`config.mk`:
```
export PLATFORM = ihp-sg13g2
export DESIGN_NAME = tl2reg_bridge
export DESIGN_NICKNAME = d
export VERILOG_FILES = /design/src/rtl/tl2reg_bridge.sv
export SDC_FILE = /design/constraint.sdc
export NUM_CORES = 1
export LEC_CHECK = 0
export ABC_AREA = 1
export BUFFER_PORTS_ARGS = -buffer_cell sg13g2_buf_2
export CAP_MARGIN = 30
export CORE_ASPECT_RATIO = 0.75
export CORE_UTILIZATION = 50
export DETAILED_ROUTE_END_ITERATION = 12
export HOLD_SLACK_MARGIN = 0.03
export PLACE_DENSITY = 0.82
export SLEW_MARGIN = 0
export SYNTH_ARGS = -nofsm -noshare
export SYNTH_HDL_FRONTEND = slang
export SYNTH_SLANG_ARGS = --single-unit
```
`constraint.sdc`:
```
create_clock -name clk -period 3.4 [get_ports clk]
set_clock_uncertainty 0.2 [all_clocks]
set_input_delay 0 -clock clk [delete_from_list [all_inputs] [get_ports clk]]
set_output_delay 0 -clock clk [all_outputs]
set_load 0.03 [all_outputs]
```
`src/rtl/tl2reg_bridge.sv`:
```
// TL-UL device-side bridge onto a register-file strobe interface.
// Malformed requests are answered with a denied AccessAck without touching the register file.
module tl2reg_bridge #(
   parameter int unsigned DATA_WIDTH   = 32,
   parameter int unsigned ADDR_WIDTH   = 32,
   parameter int unsigned SIZE_WIDTH   = 3,
   parameter int unsigned SOURCE_WIDTH = 8,
   parameter int unsigned RSP_DEPTH    = 2,
   parameter int unsigned READ_LATENCY = 0
) (
   input  logic                      clk,
   input  logic                      rst,
   input  logic [2:0]                bridge_i_tl_a_opcode,
   input  logic [2:0]                bridge_i_tl_a_param,
   input  logic [SIZE_WIDTH-1:0]     bridge_i_tl_a_size,
   input  logic [SOURCE_WIDTH-1:0]   bridge_i_tl_a_source,
   input  logic [ADDR_WIDTH-1:0]     bridge_i_tl_a_address,
   input  logic [DATA_WIDTH/8-1:0]   bridge_i_tl_a_mask,
   input  logic [DATA_WIDTH-1:0]     bridge_i_tl_a_data,
   input  logic                      bridge_i_tl_a_corrupt,
   input  logic                      bridge_i_tl_a_valid,
   output logic                      bridge_o_tl_a_ready,
   output logic [2:0]                bridge_o_tl_d_opcode,
   output logic [1:0]                bridge_o_tl_d_param,
   output logic [SIZE_WIDTH-1:0]     bridge_o_tl_d_size,
   output logic [SOURCE_WIDTH-1:0]   bridge_o_tl_d_source,
   output logic                      bridge_o_tl_d_sink,
   output logic                      bridge_o_tl_d_denied,
   output logic [DATA_WIDTH-1:0]     bridge_o_tl_d_data,
   output logic                      bridge_o_tl_d_corrupt,
   output logic                      bridge_o_tl_d_valid,
   input  logic                      bridge_i_tl_d_ready,
   output logic [ADDR_WIDTH-1:0]     bridge_o_address,
   output logic                      bridge_o_r_en,
   output logic                      bridge_o_w_en,
   output logic [DATA_WIDTH/8-1:0]   bridge_o_wmask,
   output logic [DATA_WIDTH-1:0]     bridge_o_wdata,
   input  logic [DATA_WIDTH-1:0]     bridge_i_rdata,
   input  logic                      bridge_i_err
);
   localparam int unsigned MASK_W = DATA_WIDTH / 8;
   localparam int unsigned OFF_W  = $clog2(MASK_W);
   localparam int unsigned PTR_W  = (RSP_DEPTH > 1) ? $clog2(RSP_DEPTH) : 1;
   localparam int unsigned CNT_W  = $clog2(RSP_DEPTH + 1);

   localparam logic [2:0] OP_PUT_FULL = 3'd0;
   localparam logic [2:0] OP_PUT_PART = 3'd1;
   localparam logic [2:0] OP_GET      = 3'd4;
   localparam logic [2:0] OP_ACK      = 3'd0;
   localparam logic [2:0] OP_ACK_DATA = 3'd1;

   typedef struct packed {
      logic [2:0]              opcode;
      logic [SIZE_WIDTH-1:0]   size;
      logic [SOURCE_WIDTH-1:0] source;
      logic [DATA_WIDTH-1:0]   data;
      logic                    denied;
      logic                    corrupt;
   } rsp_t;

   typedef struct packed {
      logic                    is_get;
      logic                    err_int;
      logic [SIZE_WIDTH-1:0]   size;
      logic [SOURCE_WIDTH-1:0] source;
   } stg_t;

   logic [CNT_W-1:0]   r_occ;
   logic [PTR_W-1:0]   r_wptr;
   logic [PTR_W-1:0]   r_rptr;
   logic               r_a_ready;
   logic               r_stg_valid;
   stg_t               r_stg;
   rsp_t               r_q [RSP_DEPTH];

   logic               w_is_get;
   logic               w_is_full;
   logic               w_is_put;
   logic               w_op_bad;
   logic               w_size_bad;
   logic               w_misaligned;
   logic               w_mask_bad;
   logic               w_err_int;
   logic [MASK_W-1:0]  w_lanes;
   int unsigned        w_off;
   int unsigned        w_nbytes;
   logic               w_a_fire;
   logic               w_push;
   logic               w_pop;
   rsp_t               w_push_rsp;
   rsp_t               w_head;
   logic               w_d_valid;
   logic [CNT_W-1:0]   w_occ_nxt;
   logic               w_stg_nxt;
   logic               w_ready_nxt;
   logic               w_unused;

   function automatic rsp_t mk_rsp(input logic is_get, input logic err_int,
                                   input logic [SIZE_WIDTH-1:0] size,
                                   input logic [SOURCE_WIDTH-1:0] source,
                                   input logic [DATA_WIDTH-1:0] rdata, input logic err);
      rsp_t r;
      r.opcode  = (is_get && !err_int) ? OP_ACK_DATA : OP_ACK;
      r.size    = size;
      r.source  = source;
      r.data    = err_int ? {(DATA_WIDTH/4){4'hE}} : (is_get ? rdata : '0);
      r.denied  = err_int | err;
      r.corrupt = r.denied && (r.opcode == OP_ACK_DATA);
      return r;
   endfunction

   function automatic logic [PTR_W-1:0] ptr_inc(input logic [PTR_W-1:0] p);
      return (32'(p) == RSP_DEPTH - 32'd1) ? '0 : PTR_W'(32'(p) + 32'd1);
   endfunction

   // Request legality: opcode, size, natural alignment and byte-lane mask
   always_comb begin
      w_is_get     = (bridge_i_tl_a_opcode == OP_GET);
      w_is_full    = (bridge_i_tl_a_opcode == OP_PUT_FULL);
      w_is_put     = w_is_full || (bridge_i_tl_a_opcode == OP_PUT_PART);
      w_op_bad     = !(w_is_get || w_is_put);
      w_size_bad   = bridge_i_tl_a_size > SIZE_WIDTH'(OFF_W);
      w_nbytes     = w_size_bad ? 32'd1 : (32'd1 << bridge_i_tl_a_size);
      w_off        = 32'(bridge_i_tl_a_address[OFF_W-1:0]);
      w_misaligned = (w_off & (w_nbytes - 32'd1)) != 32'd0;
      w_lanes      = '0;
      for (int unsigned i = 0; i < MASK_W; i++) begin
         w_lanes[i] = (i >= w_off) && (i < w_off + w_nbytes);
      end
      w_mask_bad   = (|(bridge_i_tl_a_mask & ~w_lanes)) ||
                     (w_is_full && (bridge_i_tl_a_mask != w_lanes));
      w_err_int    = w_op_bad | w_size_bad | w_misaligned | w_mask_bad | bridge_i_tl_a_corrupt;
   end

   assign w_a_fire         = bridge_i_tl_a_valid & r_a_ready;
   assign bridge_o_r_en    = w_a_fire & w_is_get & ~w_err_int;
   assign bridge_o_w_en    = w_a_fire & w_is_put & ~w_err_int;
   assign bridge_o_address = bridge_i_tl_a_address;
   assign bridge_o_wmask   = bridge_i_tl_a_mask;
   assign bridge_o_wdata   = bridge_i_tl_a_data;
   assign bridge_o_tl_a_ready = r_a_ready;

   // With one cycle of read latency the entry is built from the staged request
   always_comb begin
      if (READ_LATENCY == 0) begin
         w_push     = w_a_fire;
         w_push_rsp = mk_rsp(w_is_get, w_err_int, bridge_i_tl_a_size, bridge_i_tl_a_source,
                             bridge_i_rdata, bridge_i_err);
      end else begin
         w_push     = r_stg_valid;
         w_push_rsp = mk_rsp(r_stg.is_get, r_stg.err_int, r_stg.size, r_stg.source,
                             bridge_i_rdata, bridge_i_err);
      end
   end

   assign w_d_valid = (r_occ != '0);
   assign w_pop     = w_d_valid & bridge_i_tl_d_ready;
   assign w_head    = r_q[r_rptr];

   // a_ready is registered, so it reflects next-cycle occupancy without pop lookahead
   always_comb begin
      w_occ_nxt = r_occ;
      if (w_push && !w_pop) begin
         w_occ_nxt = r_occ + CNT_W'(1);
      end else if (!w_push && w_pop) begin
         w_occ_nxt = r_occ - CNT_W'(1);
      end
      w_stg_nxt   = (READ_LATENCY != 0) && w_a_fire;
      w_ready_nxt = (32'(w_occ_nxt) + 32'(w_stg_nxt)) < RSP_DEPTH;
   end

   always_ff @(posedge clk or posedge rst) begin
      if (rst) begin
         r_occ       <= '0;
         r_wptr      <= '0;
         r_rptr      <= '0;
         r_a_ready   <= 1'b0;
         r_stg_valid <= 1'b0;
         r_stg       <= '0;
      end else begin
         r_occ       <= w_occ_nxt;
         r_a_ready   <= w_ready_nxt;
         r_stg_valid <= w_stg_nxt;
         if (w_a_fire) begin
            r_stg.is_get  <= w_is_get;
            r_stg.err_int <= w_err_int;
            r_stg.size    <= bridge_i_tl_a_size;
            r_stg.source  <= bridge_i_tl_a_source;
         end
         if (w_push) r_wptr <= ptr_inc(r_wptr);
         if (w_pop)  r_rptr <= ptr_inc(r_rptr);
      end
   end

   always_ff @(posedge clk) begin
      if (w_push) r_q[r_wptr] <= w_push_rsp;
   end

   assign bridge_o_tl_d_valid   = w_d_valid;
   assign bridge_o_tl_d_opcode  = w_d_valid ? w_head.opcode  : '0;
   assign bridge_o_tl_d_size    = w_d_valid ? w_head.size    : '0;
   assign bridge_o_tl_d_source  = w_d_valid ? w_head.source  : '0;
   assign bridge_o_tl_d_data    = w_d_valid ? w_head.data    : '0;
   assign bridge_o_tl_d_denied  = w_d_valid & w_head.denied;
   assign bridge_o_tl_d_corrupt = w_d_valid & w_head.corrupt;
   assign bridge_o_tl_d_param   = '0;
   assign bridge_o_tl_d_sink    = 1'b0;

   assign w_unused = ^bridge_i_tl_a_param;
endmodule
```
`ihp-sg13g2_excerpts/config.mk`:
```
# Some lines of ihp-sg13g2/config.mk
# A value set with ?= is a default, which the design's own settings replace.
export DONT_USE_CELLS += \
sg13g2_lgcp_1 \
sg13g2_sighold \
sg13g2_slgcp_1 \
sg13g2_dfrbp_2
export IO_PLACER_V ?= Metal2
export IO_PLACER_H ?= Metal3
export MIN_ROUTING_LAYER    ?= Metal2
export MAX_ROUTING_LAYER    ?= Metal5
```
`ihp-sg13g2_excerpts/tech.lef`:
```
# Some lines of ihp-sg13g2/lef/sg13g2_tech.lef
LAYER Metal2
  TYPE ROUTING ;
  DIRECTION VERTICAL ;
  PITCH 0.48 ;
  WIDTH 0.20 ;
END Metal2
LAYER Metal3
  TYPE ROUTING ;
  DIRECTION HORIZONTAL ;
  PITCH 0.42 ;
  WIDTH 0.20 ;
END Metal3
LAYER Metal4
  TYPE ROUTING ;
  DIRECTION VERTICAL ;
  PITCH 0.48 ;
  WIDTH 0.20 ;
END Metal4
LAYER Metal5
  TYPE ROUTING ;
  DIRECTION HORIZONTAL ;
  PITCH 0.42 ;
  WIDTH 0.20 ;
END Metal5
# Some lines of ihp-sg13g2/lef/sg13g2_stdcell.lef
SITE CoreSite
  CLASS CORE ;
  SIZE 0.48 BY 3.78 ;
END CoreSite
```
`ihp-sg13g2_excerpts/setRC.tcl`:
```
# Some lines of ihp-sg13g2/setRC.tcl
# kohm/um and pF/um, for estimates until the routed wires are extracted.
set_layer_rc -layer Metal2 -resistance 2.53519E-03 -capacitance 1.69121E-04
set_layer_rc -layer Metal3 -resistance 1.54329E-03 -capacitance 1.82832E-04
set_layer_rc -layer Metal4 -resistance 6.31424E-04 -capacitance 1.66454E-04
set_layer_rc -layer Metal5 -resistance 6.84051E-04 -capacitance 8.57431E-05
set_wire_rc -signal -resistance 2.07259E-03 -capacitance 1.73072E-04
set_wire_rc -clock -resistance 2.48603E-03 -capacitance 1.44812E-04
```
`ihp-sg13g2_excerpts/cells.lib`:
```
/* An excerpt, not the whole library; the values are those that the flow read. Cells: for some kinds
   of gate, the type with the most total area after synthesis of run 1. Some cells of the worst
   setup path after layout of run 1 are included. Some of that path's arcs have their delay table,
   with only the index points near the path's slews and loads. Everything else is left out. */
/* ihp-sg13g2/lib/sg13g2_stdcell_typ_1p20V_25C.lib */
library (sg13g2_stdcell_typ_1p20V_25C) {
  delay_model : table_lookup;
  capacitive_load_unit (1,pf);
  leakage_power_unit : "1pW";
  time_unit : "1ns";
  voltage_unit : "1V";
  nom_temperature : 25;
  nom_voltage : 1.2;
  operating_conditions (sg13g2_stdcell_typ_1p20V_25C) {
    process : 1;
    temperature : 25;
    voltage : 1.2;
  }
  lu_table_template (TIMING_DELAY_7x7ds1) {
    variable_1 : input_net_transition;
    variable_2 : total_output_net_capacitance;
  }
  cell (sg13g2_buf_1) {
    area : 7.2576;
    cell_leakage_power : 110.317;
    pin (X) {
      direction : "output";
      function : "A";
      timing () {
        related_pin : "A";
        timing_sense : positive_unate;
        timing_type : combinational;
        cell_fall (TIMING_DELAY_7x7ds1) {
          index_1 ("0.0186, 0.0966");
          index_2 ("0.0234, 0.039, 0.0648");
          values ( \
            "0.107891, 0.142774, 0.200168", \
            "0.142136, 0.177085, 0.234525" \
          );
        }
      }
    }
    pin (A) {
      direction : "input";
      capacitance : 0.00226339;
    }
  }
  cell (sg13g2_dfrbpq_1) {
    area : 48.9888;
    cell_leakage_power : 510.516;
    pin (Q) {
      direction : "output";
      function : "IQ";
    }
    pin (CLK) {
      direction : "input";
      capacitance : 0.00276968;
    }
    pin (D) {
      direction : "input";
      capacitance : 0.00141962;
    }
    pin (RESET_B) {
      direction : "input";
      capacitance : 0.00508666;
    }
    ff (IQ,IQN) {
      clear : "RESET_B'";
      clocked_on : "CLK";
      next_state : "D";
    }
  }
  cell (sg13g2_nand2_1) {
    area : 7.2576;
    cell_leakage_power : 81.2456;
    pin (Y) {
      direction : "output";
      function : "!(A*B)";
      timing () {
        related_pin : "B";
        timing_sense : negative_unate;
        timing_type : combinational;
        cell_fall (TIMING_DELAY_7x7ds1) {
          index_1 ("0.0966, 0.174");
          index_2 ("0.001, 0.0234");
          values ( \
            "0.0596944, 0.16506", \
            "0.0739712, 0.196359" \
          );
        }
      }
    }
    pin (A) {
      direction : "input";
      capacitance : 0.00288593;
    }
    pin (B) {
      direction : "input";
      capacitance : 0.00297812;
    }
  }
  cell (sg13g2_nand3_1) {
    area : 9.072;
    pin (Y) {
      direction : "output";
      function : "!(A*B*C)";
      timing () {
        related_pin : "A";
        timing_sense : negative_unate;
        timing_type : combinational;
        cell_fall (TIMING_DELAY_7x7ds1) {
          index_1 ("0.0186, 0.0966");
          index_2 ("0.001, 0.0234, 0.039");
          values ( \
            "0.0439296, 0.180243, 0.273306", \
            "0.0694206, 0.217081, 0.310674" \
          );
        }
      }
    }
    pin (A) {
      direction : "input";
      capacitance : 0.00287977;
    }
    pin (B) {
      direction : "input";
      capacitance : 0.00300949;
    }
    pin (C) {
      direction : "input";
      capacitance : 0.00297917;
    }
  }
  cell (sg13g2_nor2_2) {
    area : 10.8864;
    pin (Y) {
      direction : "output";
      function : "!(A+B)";
      timing () {
        related_pin : "A";
        timing_sense : negative_unate;
        timing_type : combinational;
        cell_rise (TIMING_DELAY_7x7ds1) {
          index_1 ("0.0186, 0.0966, 0.174");
          index_2 ("0.039, 0.0648, 0.108");
          values ( \
            "0.15156, 0.226241, 0.351065", \
            "0.183051, 0.258155, 0.383367", \
            "0.209575, 0.286174, 0.411712" \
          );
        }
      }
    }
    pin (A) {
      direction : "input";
      capacitance : 0.00580332;
    }
    pin (B) {
      direction : "input";
      capacitance : 0.00560432;
    }
  }
  cell (sg13g2_o21ai_1) {
    area : 9.072;
    pin (Y) {
      direction : "output";
      function : "!((A1+A2)*B1)";
      timing () {
        related_pin : "A2";
        timing_sense : negative_unate;
        timing_type : combinational;
        cell_rise (TIMING_DELAY_7x7ds1) {
          index_1 ("0.0966, 0.174");
          index_2 ("0.001, 0.0234");
          values ( \
            "0.0878974, 0.251992", \
            "0.108542, 0.286795" \
          );
        }
      }
    }
    pin (A1) {
      direction : "input";
      capacitance : 0.00337155;
    }
    pin (A2) {
      direction : "input";
      capacitance : 0.0033406;
    }
    pin (B1) {
      direction : "input";
      capacitance : 0.00320963;
    }
  }
}
```
; The excerpt's cells in the synthesized netlist of run 1
[synth_cells_by_type]
columns = cell_type, n, total_area_um2
row1 = dfrbpq_1, 97, 4751.9
row2 = nand2_1, 250, 1814.4
row3 = buf_1, 102, 740.3
row4 = o21ai_1, 63, 571.5
row5 = nand3_1, 29, 263.1
row6 = nor2_2, 2, 21.8
row7 = other types (16), 198, 1692.8
row8 = all cells, 741, 9855.8

; Worst setup path after layout of run 1, arc by arc
; Extracted parasitics: loads include the wires, and delays are computed at the effective capacitance, not at the whole load.
[layout_path_start]
path_type = input-to-reg
input_arrival_ns = 0.0000
[layout_arcs]
columns = cell_type, pins, edges, wire_delay_in_ns, input_slew_ns, fanout, load_cap_pF, cell_delay_ns, t_out_ns
row1 = dlygate4sd3_1, A -> X, fall -> fall, 0.0001, 0.0001, 1, 0.0044, 0.3604, 0.3604
row2 = buf_2, A -> X, fall -> fall, 0.0001, 0.0406, 4, 0.0165, 0.0922, 0.4527
row3 = buf_1, A -> X, fall -> fall, 0.0001, 0.0376, 7, 0.0312, 0.1334, 0.5863
row4 = o21ai_1, A2 -> Y, fall -> rise, 0.0003, 0.1022, 1, 0.0043, 0.1136, 0.7002
row5 = nand3_1, A -> Y, rise -> fall, 0.0000, 0.0882, 1, 0.0043, 0.0880, 0.7883
row6 = nor3_1, C -> Y, fall -> rise, 0.0000, 0.0692, 1, 0.0054, 0.1114, 0.8997
row7 = nand2_1, B -> Y, rise -> fall, 0.0001, 0.1098, 1, 0.0081, 0.0963, 0.9962
row8 = nor2_2, A -> Y, fall -> rise, 0.0001, 0.0645, 8, 0.0566, 0.2206, 1.2169
row9 = nand2_2, A -> Y, rise -> fall, 0.0004, 0.2448, 5, 0.0251, 0.1538, 1.3711
row10 = dlygate4sd3_1, A -> X, fall -> fall, 0.0002, 0.1226, 2, 0.0158, 0.4657, 1.8370
row11 = nor2b_1, A -> Y, fall -> rise, 0.0002, 0.0770, 2, 0.0088, 0.1016, 1.9387
row12 = nand2_1, A -> Y, rise -> fall, 0.0001, 0.0954, 1, 0.0045, 0.0701, 2.0089
row13 = nand2_1, A -> Y, fall -> rise, 0.0000, 0.0548, 1, 0.0034, 0.0405, 2.0494
[layout_path_end]
arrival_ns = 2.0494
required_ns = 3.3788
slack_ns = 1.3294

==> impl_results.md, run 1 <==
* Worst rel slew slack at 0.878
* Fin nets at approximately 1200
* Mean Syn Cell Area at about 13 um2
* Setup CP Type: input pin to flop
* Vias in the first global route at roughly 5300
* Crit-path max FO at 8
* Reg2Reg Setup Slack at 1640 ps
* Clock sink count at 97
* CTS tree: built
* Total power at 0.00534 W
* Vias at between 5000 and 6000
* Die Span Y at 157 um
* Post-route DRC at 0
* Initial antenna violation count at 0
* Crit Reg-Reg Endpoint: r_q[0][29]
* CP max stage cell: dlygate4sd3_1
* WP buf/inv at 4
* Post-route cell area at between 10000 and 15000 um2
* RSZ-0062 raised after global routing: false
* Worst hold-check path type: input pin to flop
* Critical path's most frequent cell: nand2_1
* Mapped Area at 9860 um2
* Reg-to-reg startpoint: bridge_o_tl_a_ready
* Grt ovf at 0
* CP top delay family: buffers and inverters
* Crit-path max cell delay at around 470 ps
* Period utilization at 0.609
* Worst-skew pair later-pin latency at roughly 300 ps
* TritonCTS buffer count at 17
* Synth area leaders: dfrbpq_1 48%, nand2_1 18%, buf_1 7.5%
* Num rows at 31
* Placed cell area at 11000 um2
* Buffers on Ports at around 110
* Final setup TNS at 0 ps
* Final Slew Violations at 0
* Top cell type's share of synthesized area at 0.482
* Leak at approximately 430 nW
* Register area at 4750 um2
* First-pass GRT wire length at approximately 37000 um
* Status: finished with violations
* Largest net degree at the start of global routing at 17
* Crit. End Element: flop
* Fmax at 483 MHz
* Worst Hold Path Cells at 4
* GPL Wtd Cong at between 0.5 and 0.6
* Peak supply drop at between 9000 and 10000 uV
* Max_cap viols at 0
* Tapcells at 0
* CP Launch Type: input pin
* Worst-case reg-to-reg path depth at 8
* Gate Count Post-Synth at about 740
* Fraction of final layout cells sized beyond drive strength 1 at 0.138
* Register area share after synthesis at 0.482
* H-tree depth at 4
* # setup viols final at 0
* Core area at between 15000 and 20000 um2
* Initial DRC count at 367
* GRT Total Usage at 0.108
* Initial core utilization at 0.520
* Pins over their fanout limit at 1
* Power per cell area at a little under 400 nW/um2
* Final worst slack at around 1300 ps
* Yosys warning count at 1
* Final hold viol count at 0
* Die Wd at about 200 um
* First-pass detailed-route iteration total at 4
* Failing checks: fanout limit
* Worst Hold End: r_q[0][41]
* Post-DR vias/cell at just over 5
* WP data required at ~3400 ps
* Synth Register Bits at between 90 and 100
* Ys flop type: dfrbpq_1
* Fillers at between 800 and 900
* WL/cell at 23.9 um
* HP Start: bridge_i_tl_a_source[7]
* Worst-path cell chain: dlygate4sd3_1 > buf_2 > buf_1 > o21ai_1 > nand3_1 > nor3_1 > nand2_1 > nor2_2 > nand2_2 > dlygate4sd3_1 > nor2b_1 > nand2_1 > nand2_1
* Post-synth top cells: 250 x nand2_1, 102 x buf_1, 97 x dfrbpq_1
* Multi-input gate area at about 3700 um2
* Min Tclk post-route at 2070 ps
* Library cells used by synthesis at 22
* Die area at 30900 um2
* Max clock buf depth at 2
* Diode count at 0
* DPL Wire Length at between 15000 and 20000 um
* Final WL at 25200 um
* Postcts setup bufs at 0
* Most numerous cell in the Yosys netlist: nand2_1
* CP arrival at about 2000 ps
* Slew @ Worst Pin at about 310 ps
* CTS root buf: buf_8
* IO Count at 246
* Layout area overhead at 41.1%
* Pre-CTS WS at 1610 ps
* Top cell type by total area after synthesis: dfrbpq_1
* Reg clk slew, reported paths at around 30 ps
* Antenna-violating nets left at 0
* Final Util at 0.734
where the power goes:
part           switching, W  internal, W
clock              0.000349     0.000717
combinational       0.00127     0.000673
sequential         0.000159      0.00218
total               0.00178      0.00357
logic make-up (layout without fill, tap and decap cells):
logic type      Yosys count  after routing  synth area share
compound gates          122            122             0.112
xor+xnor                  6              6           0.00884
buf+inv                 187            402             0.140
flops                    97             97             0.482
other cells               2             97           0.00147
simple gates            327            327             0.255
tightest hold or removal path, stage by stage:
cell           delay [ps]
dlygate4sd3_1         360
buf_2                  80
inv_1                  40
a21oi_1                60
metal layers:
metal	GRT usage	up-vias	wire [um]	part of all wire
Metal1	-	2815	-	-
Metal2	0.291	2370	14200	0.56
Metal3	0.155	171	9930	0.39
Metal4	0.00177	0	1030	0.041
Metal5	0	-	0	0
registers in the layout (all words and copies together) (netlist names):
name	count
r_q	92
r_occ	2
bridge_o_tl_a_ready	1
r_rptr	1
r_wptr	1
area by class of cell:
cell class / count / area share
flip-flops and latches: 97 / 0.342
multi-input cells: 455 / 0.267
clock inverters: 15 / 0.00587
inverters: 70 / 0.0279
clock buffers: 17 / 0.0539
repair buffers: 300 / 0.253
tie cells: 97 / 0.0506
cell usage in the layout (no fill, tap or decap):
cell           count
nor2b_1            2
xnor2_1            6
inv_1             83
buf_16            16
nor3_1             9
nor2_1            23
dfrbpq_1          97
nor2_2             2
buf_2            113
nor2b_2            8
tiehi             92
a21oi_1           59
buf_8              1
tielo              5
nor3_2             1
buf_1             61
dlygate4sd3_1    126
inv_4              1
o21ai_1           63
inv_2              1
nand2_1          250
nand2_2            2
nand3_1           29
and2_1             1
timing repair:
action / CTS / global route
resized for setup: 0 / 0
endpoints found under the setup margin: 0 / 0
hold buffers: 126 / 0
hold endpoints to repair: 169 / 0
worst max path at each step:
stage                             startpoint    endpoint  slack (ps)  cells past startpoint
finish              bridge_i_tl_a_address[1]   r_q[1][6]        1330                     13
global placement    bridge_i_tl_a_address[1]  r_q[0][27]        1670                     12
floorplan                bridge_o_tl_a_ready  r_q[1][35]        2150                      6
CTS                 bridge_i_tl_a_address[1]   r_q[1][6]        1390                     13
detailed placement  bridge_i_tl_a_address[1]  r_q[0][27]        1610                     12
global route        bridge_i_tl_a_address[1]   r_q[1][6]        1200                     13
through the flow:
step,std cells,hold WS (ps)
global placement,893,-200
finish,1051,72.4
CTS,1051,44.5
floorplan,836,-120
detailed placement,893,-200
global route,1051,45.2
No activity file was read; power rests on OpenSTA's default activity.
==> run 2, diff against run 1 <==
==> constraint.sdc (replaced) <==
create_clock -name clk -period 2.05 [get_ports clk]
set_clock_uncertainty 0.2 [all_clocks]
set_input_delay 0 -clock clk [delete_from_list [all_inputs] [get_ports clk]]
set_output_delay 0 -clock clk [all_outputs]
set_load 0.03 [all_outputs]
==> impl_results.md, run 2 (synthesis results as in run 1) <==
* Status: finished with violations
* Failing checks: fanout limit
* Post-route DRC at 0
* RSZ-0062 raised after global routing: false
* Clock sink count at 97
* Buffers on Ports at 113
* Max clock buf depth at 2
* Register area at between 4000 and 5000 um2
* Fin nets at ~1200
* DPL Wire Length at approximately 15000 um
* CP Launch Type: input pin
* CTS root buf: buf_8
* # setup viols final at 0
* Crit. End Element: flop
* Max_cap viols at 0
* Setup CP Type: input pin to flop
* Antenna-violating nets left at 0
* Crit-path max FO at 7
* Fmax at approximately 570 MHz
* Reg clk slew, reported paths at about 30 ps
* Vias at roughly 5200
* Most flops, register: r_q
* Core area at 19000 um2
* Postcts setup bufs at 0
* WL/cell at between 20 and 25 um
* GPL Wtd Cong at 0.543
* Final hold viol count at 0
* Worst hold-check path type: input pin to output port
* WP data required at 2020 ps
* Initial DRC count at 269
* Worst-skew pair later-pin latency at between 200 and 300 ps
* Post-route cell area at between 10000 and 15000 um2
* Vias in the first global route at 5397
* GRT Total Usage at 0.104
* Die area at around 30000 um2
* Post-DR vias/cell at between 4 and 5
* Final setup TNS at 0 ps
* Power per cell area at approximately 640 nW/um2
* Final Slew Violations at 0
* Slew @ Worst Pin at 404 ps
* CP arrival at 1730 ps
* Multi-input gate area at ~3700 um2
* Min Tclk post-route at 1750 ps
* Num rows at 31
* IO Count at 246
* Fillers at between 900 and 1000
* Initial antenna violation count at 0
* Die Wd at 197 um
* Peak supply drop at around 18000 uV
* Top Registers: r_q (92), r_occ (2)
* CTS tree: built
* Tapcells at 0
* Max FFs per register at between 90 and 100
* Leading cell types in the layout, fill and taps excluded: 250 x nand2_1, 123 x dlygate4sd3_1, 116 x buf_2
* Leak at roughly 420 nW
* Initial core utilization at 0.520
* Pins over their fanout limit at 1
* Commonest non-fill, non-tap cell in the layout: nand2_1
* Die Span Y at about 160 um
* Grt ovf at 0
* Diode count at 0
* Largest net degree at the start of global routing at 17
* H-tree depth at 4
* Fraction of final layout cells sized beyond drive strength 1 at 0.141
* Final WL at between 20000 and 25000 um
* TritonCTS buffer count at 17
* Period utilization at 0.856
* Layout area overhead at 40.8%
* First-pass GRT wire length at between 30000 and 40000 um
* First-pass detailed-route iteration total at 4
* Placed cell area at 11000 um2
* Worst rel slew slack at 0.839
## run 2: routing by layer
layer   GRT usage  wire length (um)
Metal4    0.00192               543
Metal2      0.272             14200
Metal5          0                 0
Metal3      0.156             10000
## run 2: worst max-delay path, cell delays in order
cell	delay [ps]
dlygate4sd3_1	360
buf_2	90
buf_1	130
inv_1	50
o21ai_1	70
nor3_1	120
nand2_1	90
nor2_2	90
nand2_2	140
nor2b_1	90
dlygate4sd3_1	400
nand2_1	60
nand2_1	40
## run 2: worst paths after layout
check,start,to,slack [ps],cells after the start
max reg2reg,bridge_o_tl_a_ready,r_q[0][17],360,7
min,bridge_i_tl_a_opcode[2],bridge_o_w_en,60,3
min in group asynchronous,rst,r_wptr,200,3
max,bridge_i_tl_a_address[1],r_q[1][6],300,13
min reg2reg,r_q[1][34],r_q[1][34],90,2
max in group asynchronous,rst,r_occ[0],1430,3
## run 2: cell type report
class,count,share of cell area
Clock buffer,17,0.0540
Clock inverter,15,0.00589
Inverter,70,0.0280
Multi-Input combinational cell,455,0.267
Sequential cell,97,0.343
Tie cell,97,0.0507
Timing Repair Buffer,298,0.252
## run 2: repair_timing
action | CTS | global route
resized for setup | 0 | 0
hold endpoints to repair | 169 | 0
endpoints found under the setup margin | 0 | 0
hold buffers | 123 | 0
## run 2: power by group
group	total [W]	internal, W	switching (W)
clock	0.00177	0.00119	0.000579
combinational	0.00320	0.00112	0.00208
sequential	0.00389	0.00361	0.000276
## run 2: through the flow
step / setup slack [ps] / cells / utilization / hold slack, ps / total power (W)
2_1_floorplan: 803 / 836 / - / -120 / 0.00589
3_3_place_gp: 413 / 894 / 0.582 / -200 / 0.00678
3_5_place_dp: 409 / 894 / 0.582 / -200 / 0.00686
4_1_cts: 309 / 1049 / 0.732 / 34.3 / 0.00887
5_1_grt: 135 / 1049 / 0.732 / 68.6 / 0.00932
6_report: 296 / 1049 / 0.732 / 55.4 / 0.00885
==> run 3, diff against run 2 <==
==> constraint.sdc (replaced) <==
create_clock -name clk -period 1.77 [get_ports clk]
set_clock_uncertainty 0.2 [all_clocks]
set_input_delay 0 -clock clk [delete_from_list [all_inputs] [get_ports clk]]
set_output_delay 0 -clock clk [all_outputs]
set_load 0.03 [all_outputs]
==> impl_results.md, run 3 (synthesis results as in run 1) <==
* Leading cell types in the layout, fill and taps excluded: 250 x nand2_1, 121 x dlygate4sd3_1, 117 x buf_2
* Worst Hold End: r_q[0][39]
* Worst-skew pair later-pin latency at 290 ps
* Vias at ~5300
* WL/cell at between 20 and 25 um
* Worst-case reg-to-reg path depth at 6
* Crit-path max cell delay at approximately 360 ps
* Peak supply drop at between 10000 and 15000 uV
* Tapcells at 0
* Vias in the first global route at roughly 5400
* Failing checks: fanout limit
* TritonCTS buffer count at 17
* Pins over their fanout limit at 1
* Reg2Reg Setup Slack at roughly 260 ps
* Num rows at 31
* Initial DRC count at 246
* H-tree depth at 4
* Worst rel slew slack at 0.918
* Fin nets at about 1200
* Final WL at approximately 25000 um
* Reg-to-reg startpoint: bridge_o_tl_a_ready
* Worst hold-check path type: input pin to flop
* Commonest non-fill, non-tap cell in the layout: nand2_1
* Period utilization at 0.906
* Clock sink count at between 90 and 100
* CTS tree: built
* Die Wd at approximately 200 um
* CP arrival at approximately 1400 ps
* Crit-path max FO at 5
* Non-filler cells, final at ~1100
* Buffers on Ports at ~110
* Min Tclk post-route at ~1600 ps
* Antenna-violating nets left at 0
* Max_cap viols at 0
* HP Start: bridge_i_tl_a_source[5]
* Fillers at 854
* Grt ovf at 0
* WP data required at between 1500 and 2000 ps
* Postcts setup bufs at 0
* Max FFs per register at 92
* Slew @ Worst Pin at between 200 and 250 ps
* Initial core utilization at 0.520
* Top Registers: r_q (92), r_occ (2)
* Final hold viol count at 0
* Register area at ~4800 um2
* # setup viols final at 0
* First-pass detailed-route iteration total at 4
* Diode count at 0
* Post-route DRC at 0
* Most flops, register: r_q
* RSZ-0062 raised after global routing: false
* Worst Hold Path Cells at 4
* Setup CP Type: input pin to output port
* Fraction of final layout cells sized beyond drive strength 1 at 0.144
* Multi-input gate area at approximately 3700 um2
* Layout area overhead at 41.5%
* Leak at 428 nW
* GPL Wtd Cong at around 0.55
* Reg clk slew, reported paths at ~30 ps
* Worst-path cell chain: dlygate4sd3_1 > buf_2 > xnor2_1 > nor2b_2 > nor2b_2 > o21ai_1 > nand2_1 > nor2_2 > nand3_1 > nor3_1 > buf_2
* Crit. End Element: output port
* Core area at about 19000 um2
* Final worst slack at between 150 and 200 ps
* Crit Reg-Reg Endpoint: r_q[0][41]
* Final Slew Violations at 0
* Pre-CTS WS at approximately 220 ps
* GRT Total Usage at 0.106
* Post-DR vias/cell at roughly 5.0
* Status: finished with violations
* CP Launch Type: input pin
* IO Count at ~250
* Die area at 30900 um2
* Max clock buf depth at 2
* Final Util at 0.736
* Hold Slack at around 71 ps
* Fmax at approximately 620 MHz
* CTS root buf: buf_8
* First-pass GRT wire length at between 30000 and 40000 um
* Largest net degree at the start of global routing at 17
* Final setup TNS at 0 ps
* Power per cell area at about 740 nW/um2
* Placed Cells at ~900
* Die Span Y at around 160 um
* Initial antenna violation count at 0
* CP max stage cell: dlygate4sd3_1
* DPL Wire Length at 15300 um
run 3: changes by cell type in the layout (fill, tap and decap cells not counted):
cell           before  now
dlygate4sd2_1       0    1
buf_2             116  117
buf_8               1    3
buf_1              59   62
buf_4               0    1
dlygate4sd3_1     123  121
run 3: area by class of cell:
type	count	share of cell area
Clock buffer	17	0.0537
Clock inverter	15	0.00585
Inverter	70	0.0278
Multi-Input combinational cell	455	0.266
Sequential cell	97	0.341
Tie cell	97	0.0505
Timing Repair Buffer	304	0.255
run 3: how the worst max path moves through the flow:
| stage | from | cells after the start | to | slack [ps] |
|---|---|---|---|---|
| 3_3_place_gp | bridge_i_tl_a_size[0] | 12 | r_q[1][21] | 260 |
| 4_1_cts | bridge_i_tl_a_size[0] | 12 | r_q[0][5] | 20 |
| 2_1_floorplan | bridge_o_tl_a_ready | 6 | r_q[1][35] | 520 |
| 3_5_place_dp | bridge_i_tl_a_size[0] | 12 | r_q[1][25] | 220 |
| 5_1_grt | bridge_i_tl_a_address[0] | 14 | r_q[0][16] | 50 |
| 6_report | bridge_i_tl_a_size[0] | 11 | bridge_o_w_en | 170 |
run 3: power by group:
part	switching (W)	total, W	internal (W)
clock	0.000683	0.00206	0.00138
combinational	0.00245	0.00379	0.00133
sequential	0.000305	0.00449	0.00418
total	0.00344	0.0103	0.00689
run 3: metrics by stage:
| stage | area (um2) | power, W |
|---|---|---|
| 2_1_floorplan | 10500 | 0.00683 |
| 3_3_place_gp | 11100 | 0.00791 |
| 3_5_place_dp | 11100 | 0.00799 |
| 4_1_cts | 13900 | 0.0103 |
| 5_1_grt | 13900 | 0.0108 |
| 6_report | 13900 | 0.0103 |
run 3: per-layer routing:
| layer | track usage | wire length [um] | vias up |
|---|---|---|---|
| Metal1 | - | - | 2825 |
| Metal2 | 0.279 | 14400 | 2368 |
| Metal3 | 0.158 | 10100 | 115 |
| Metal4 | 0.00280 | 581 | 0 |
| Metal5 | 0 | 0 | - |
run 3: repair_timing:
action                                  in CTS  in global routing
endpoints found under the setup margin       0                 10
gates resized for setup                      0                  2
hold buffers                               122                  0
endpoints found under the hold margin      171                  0
run 3: critical path, delay by kind of cell:
kind	cells	cell delay, ps
AND/OR/NAND/NOR	6	590
AO/OA/AOI/OAI	1	90
buffers and inverters	3	600
XOR/XNOR	1	120
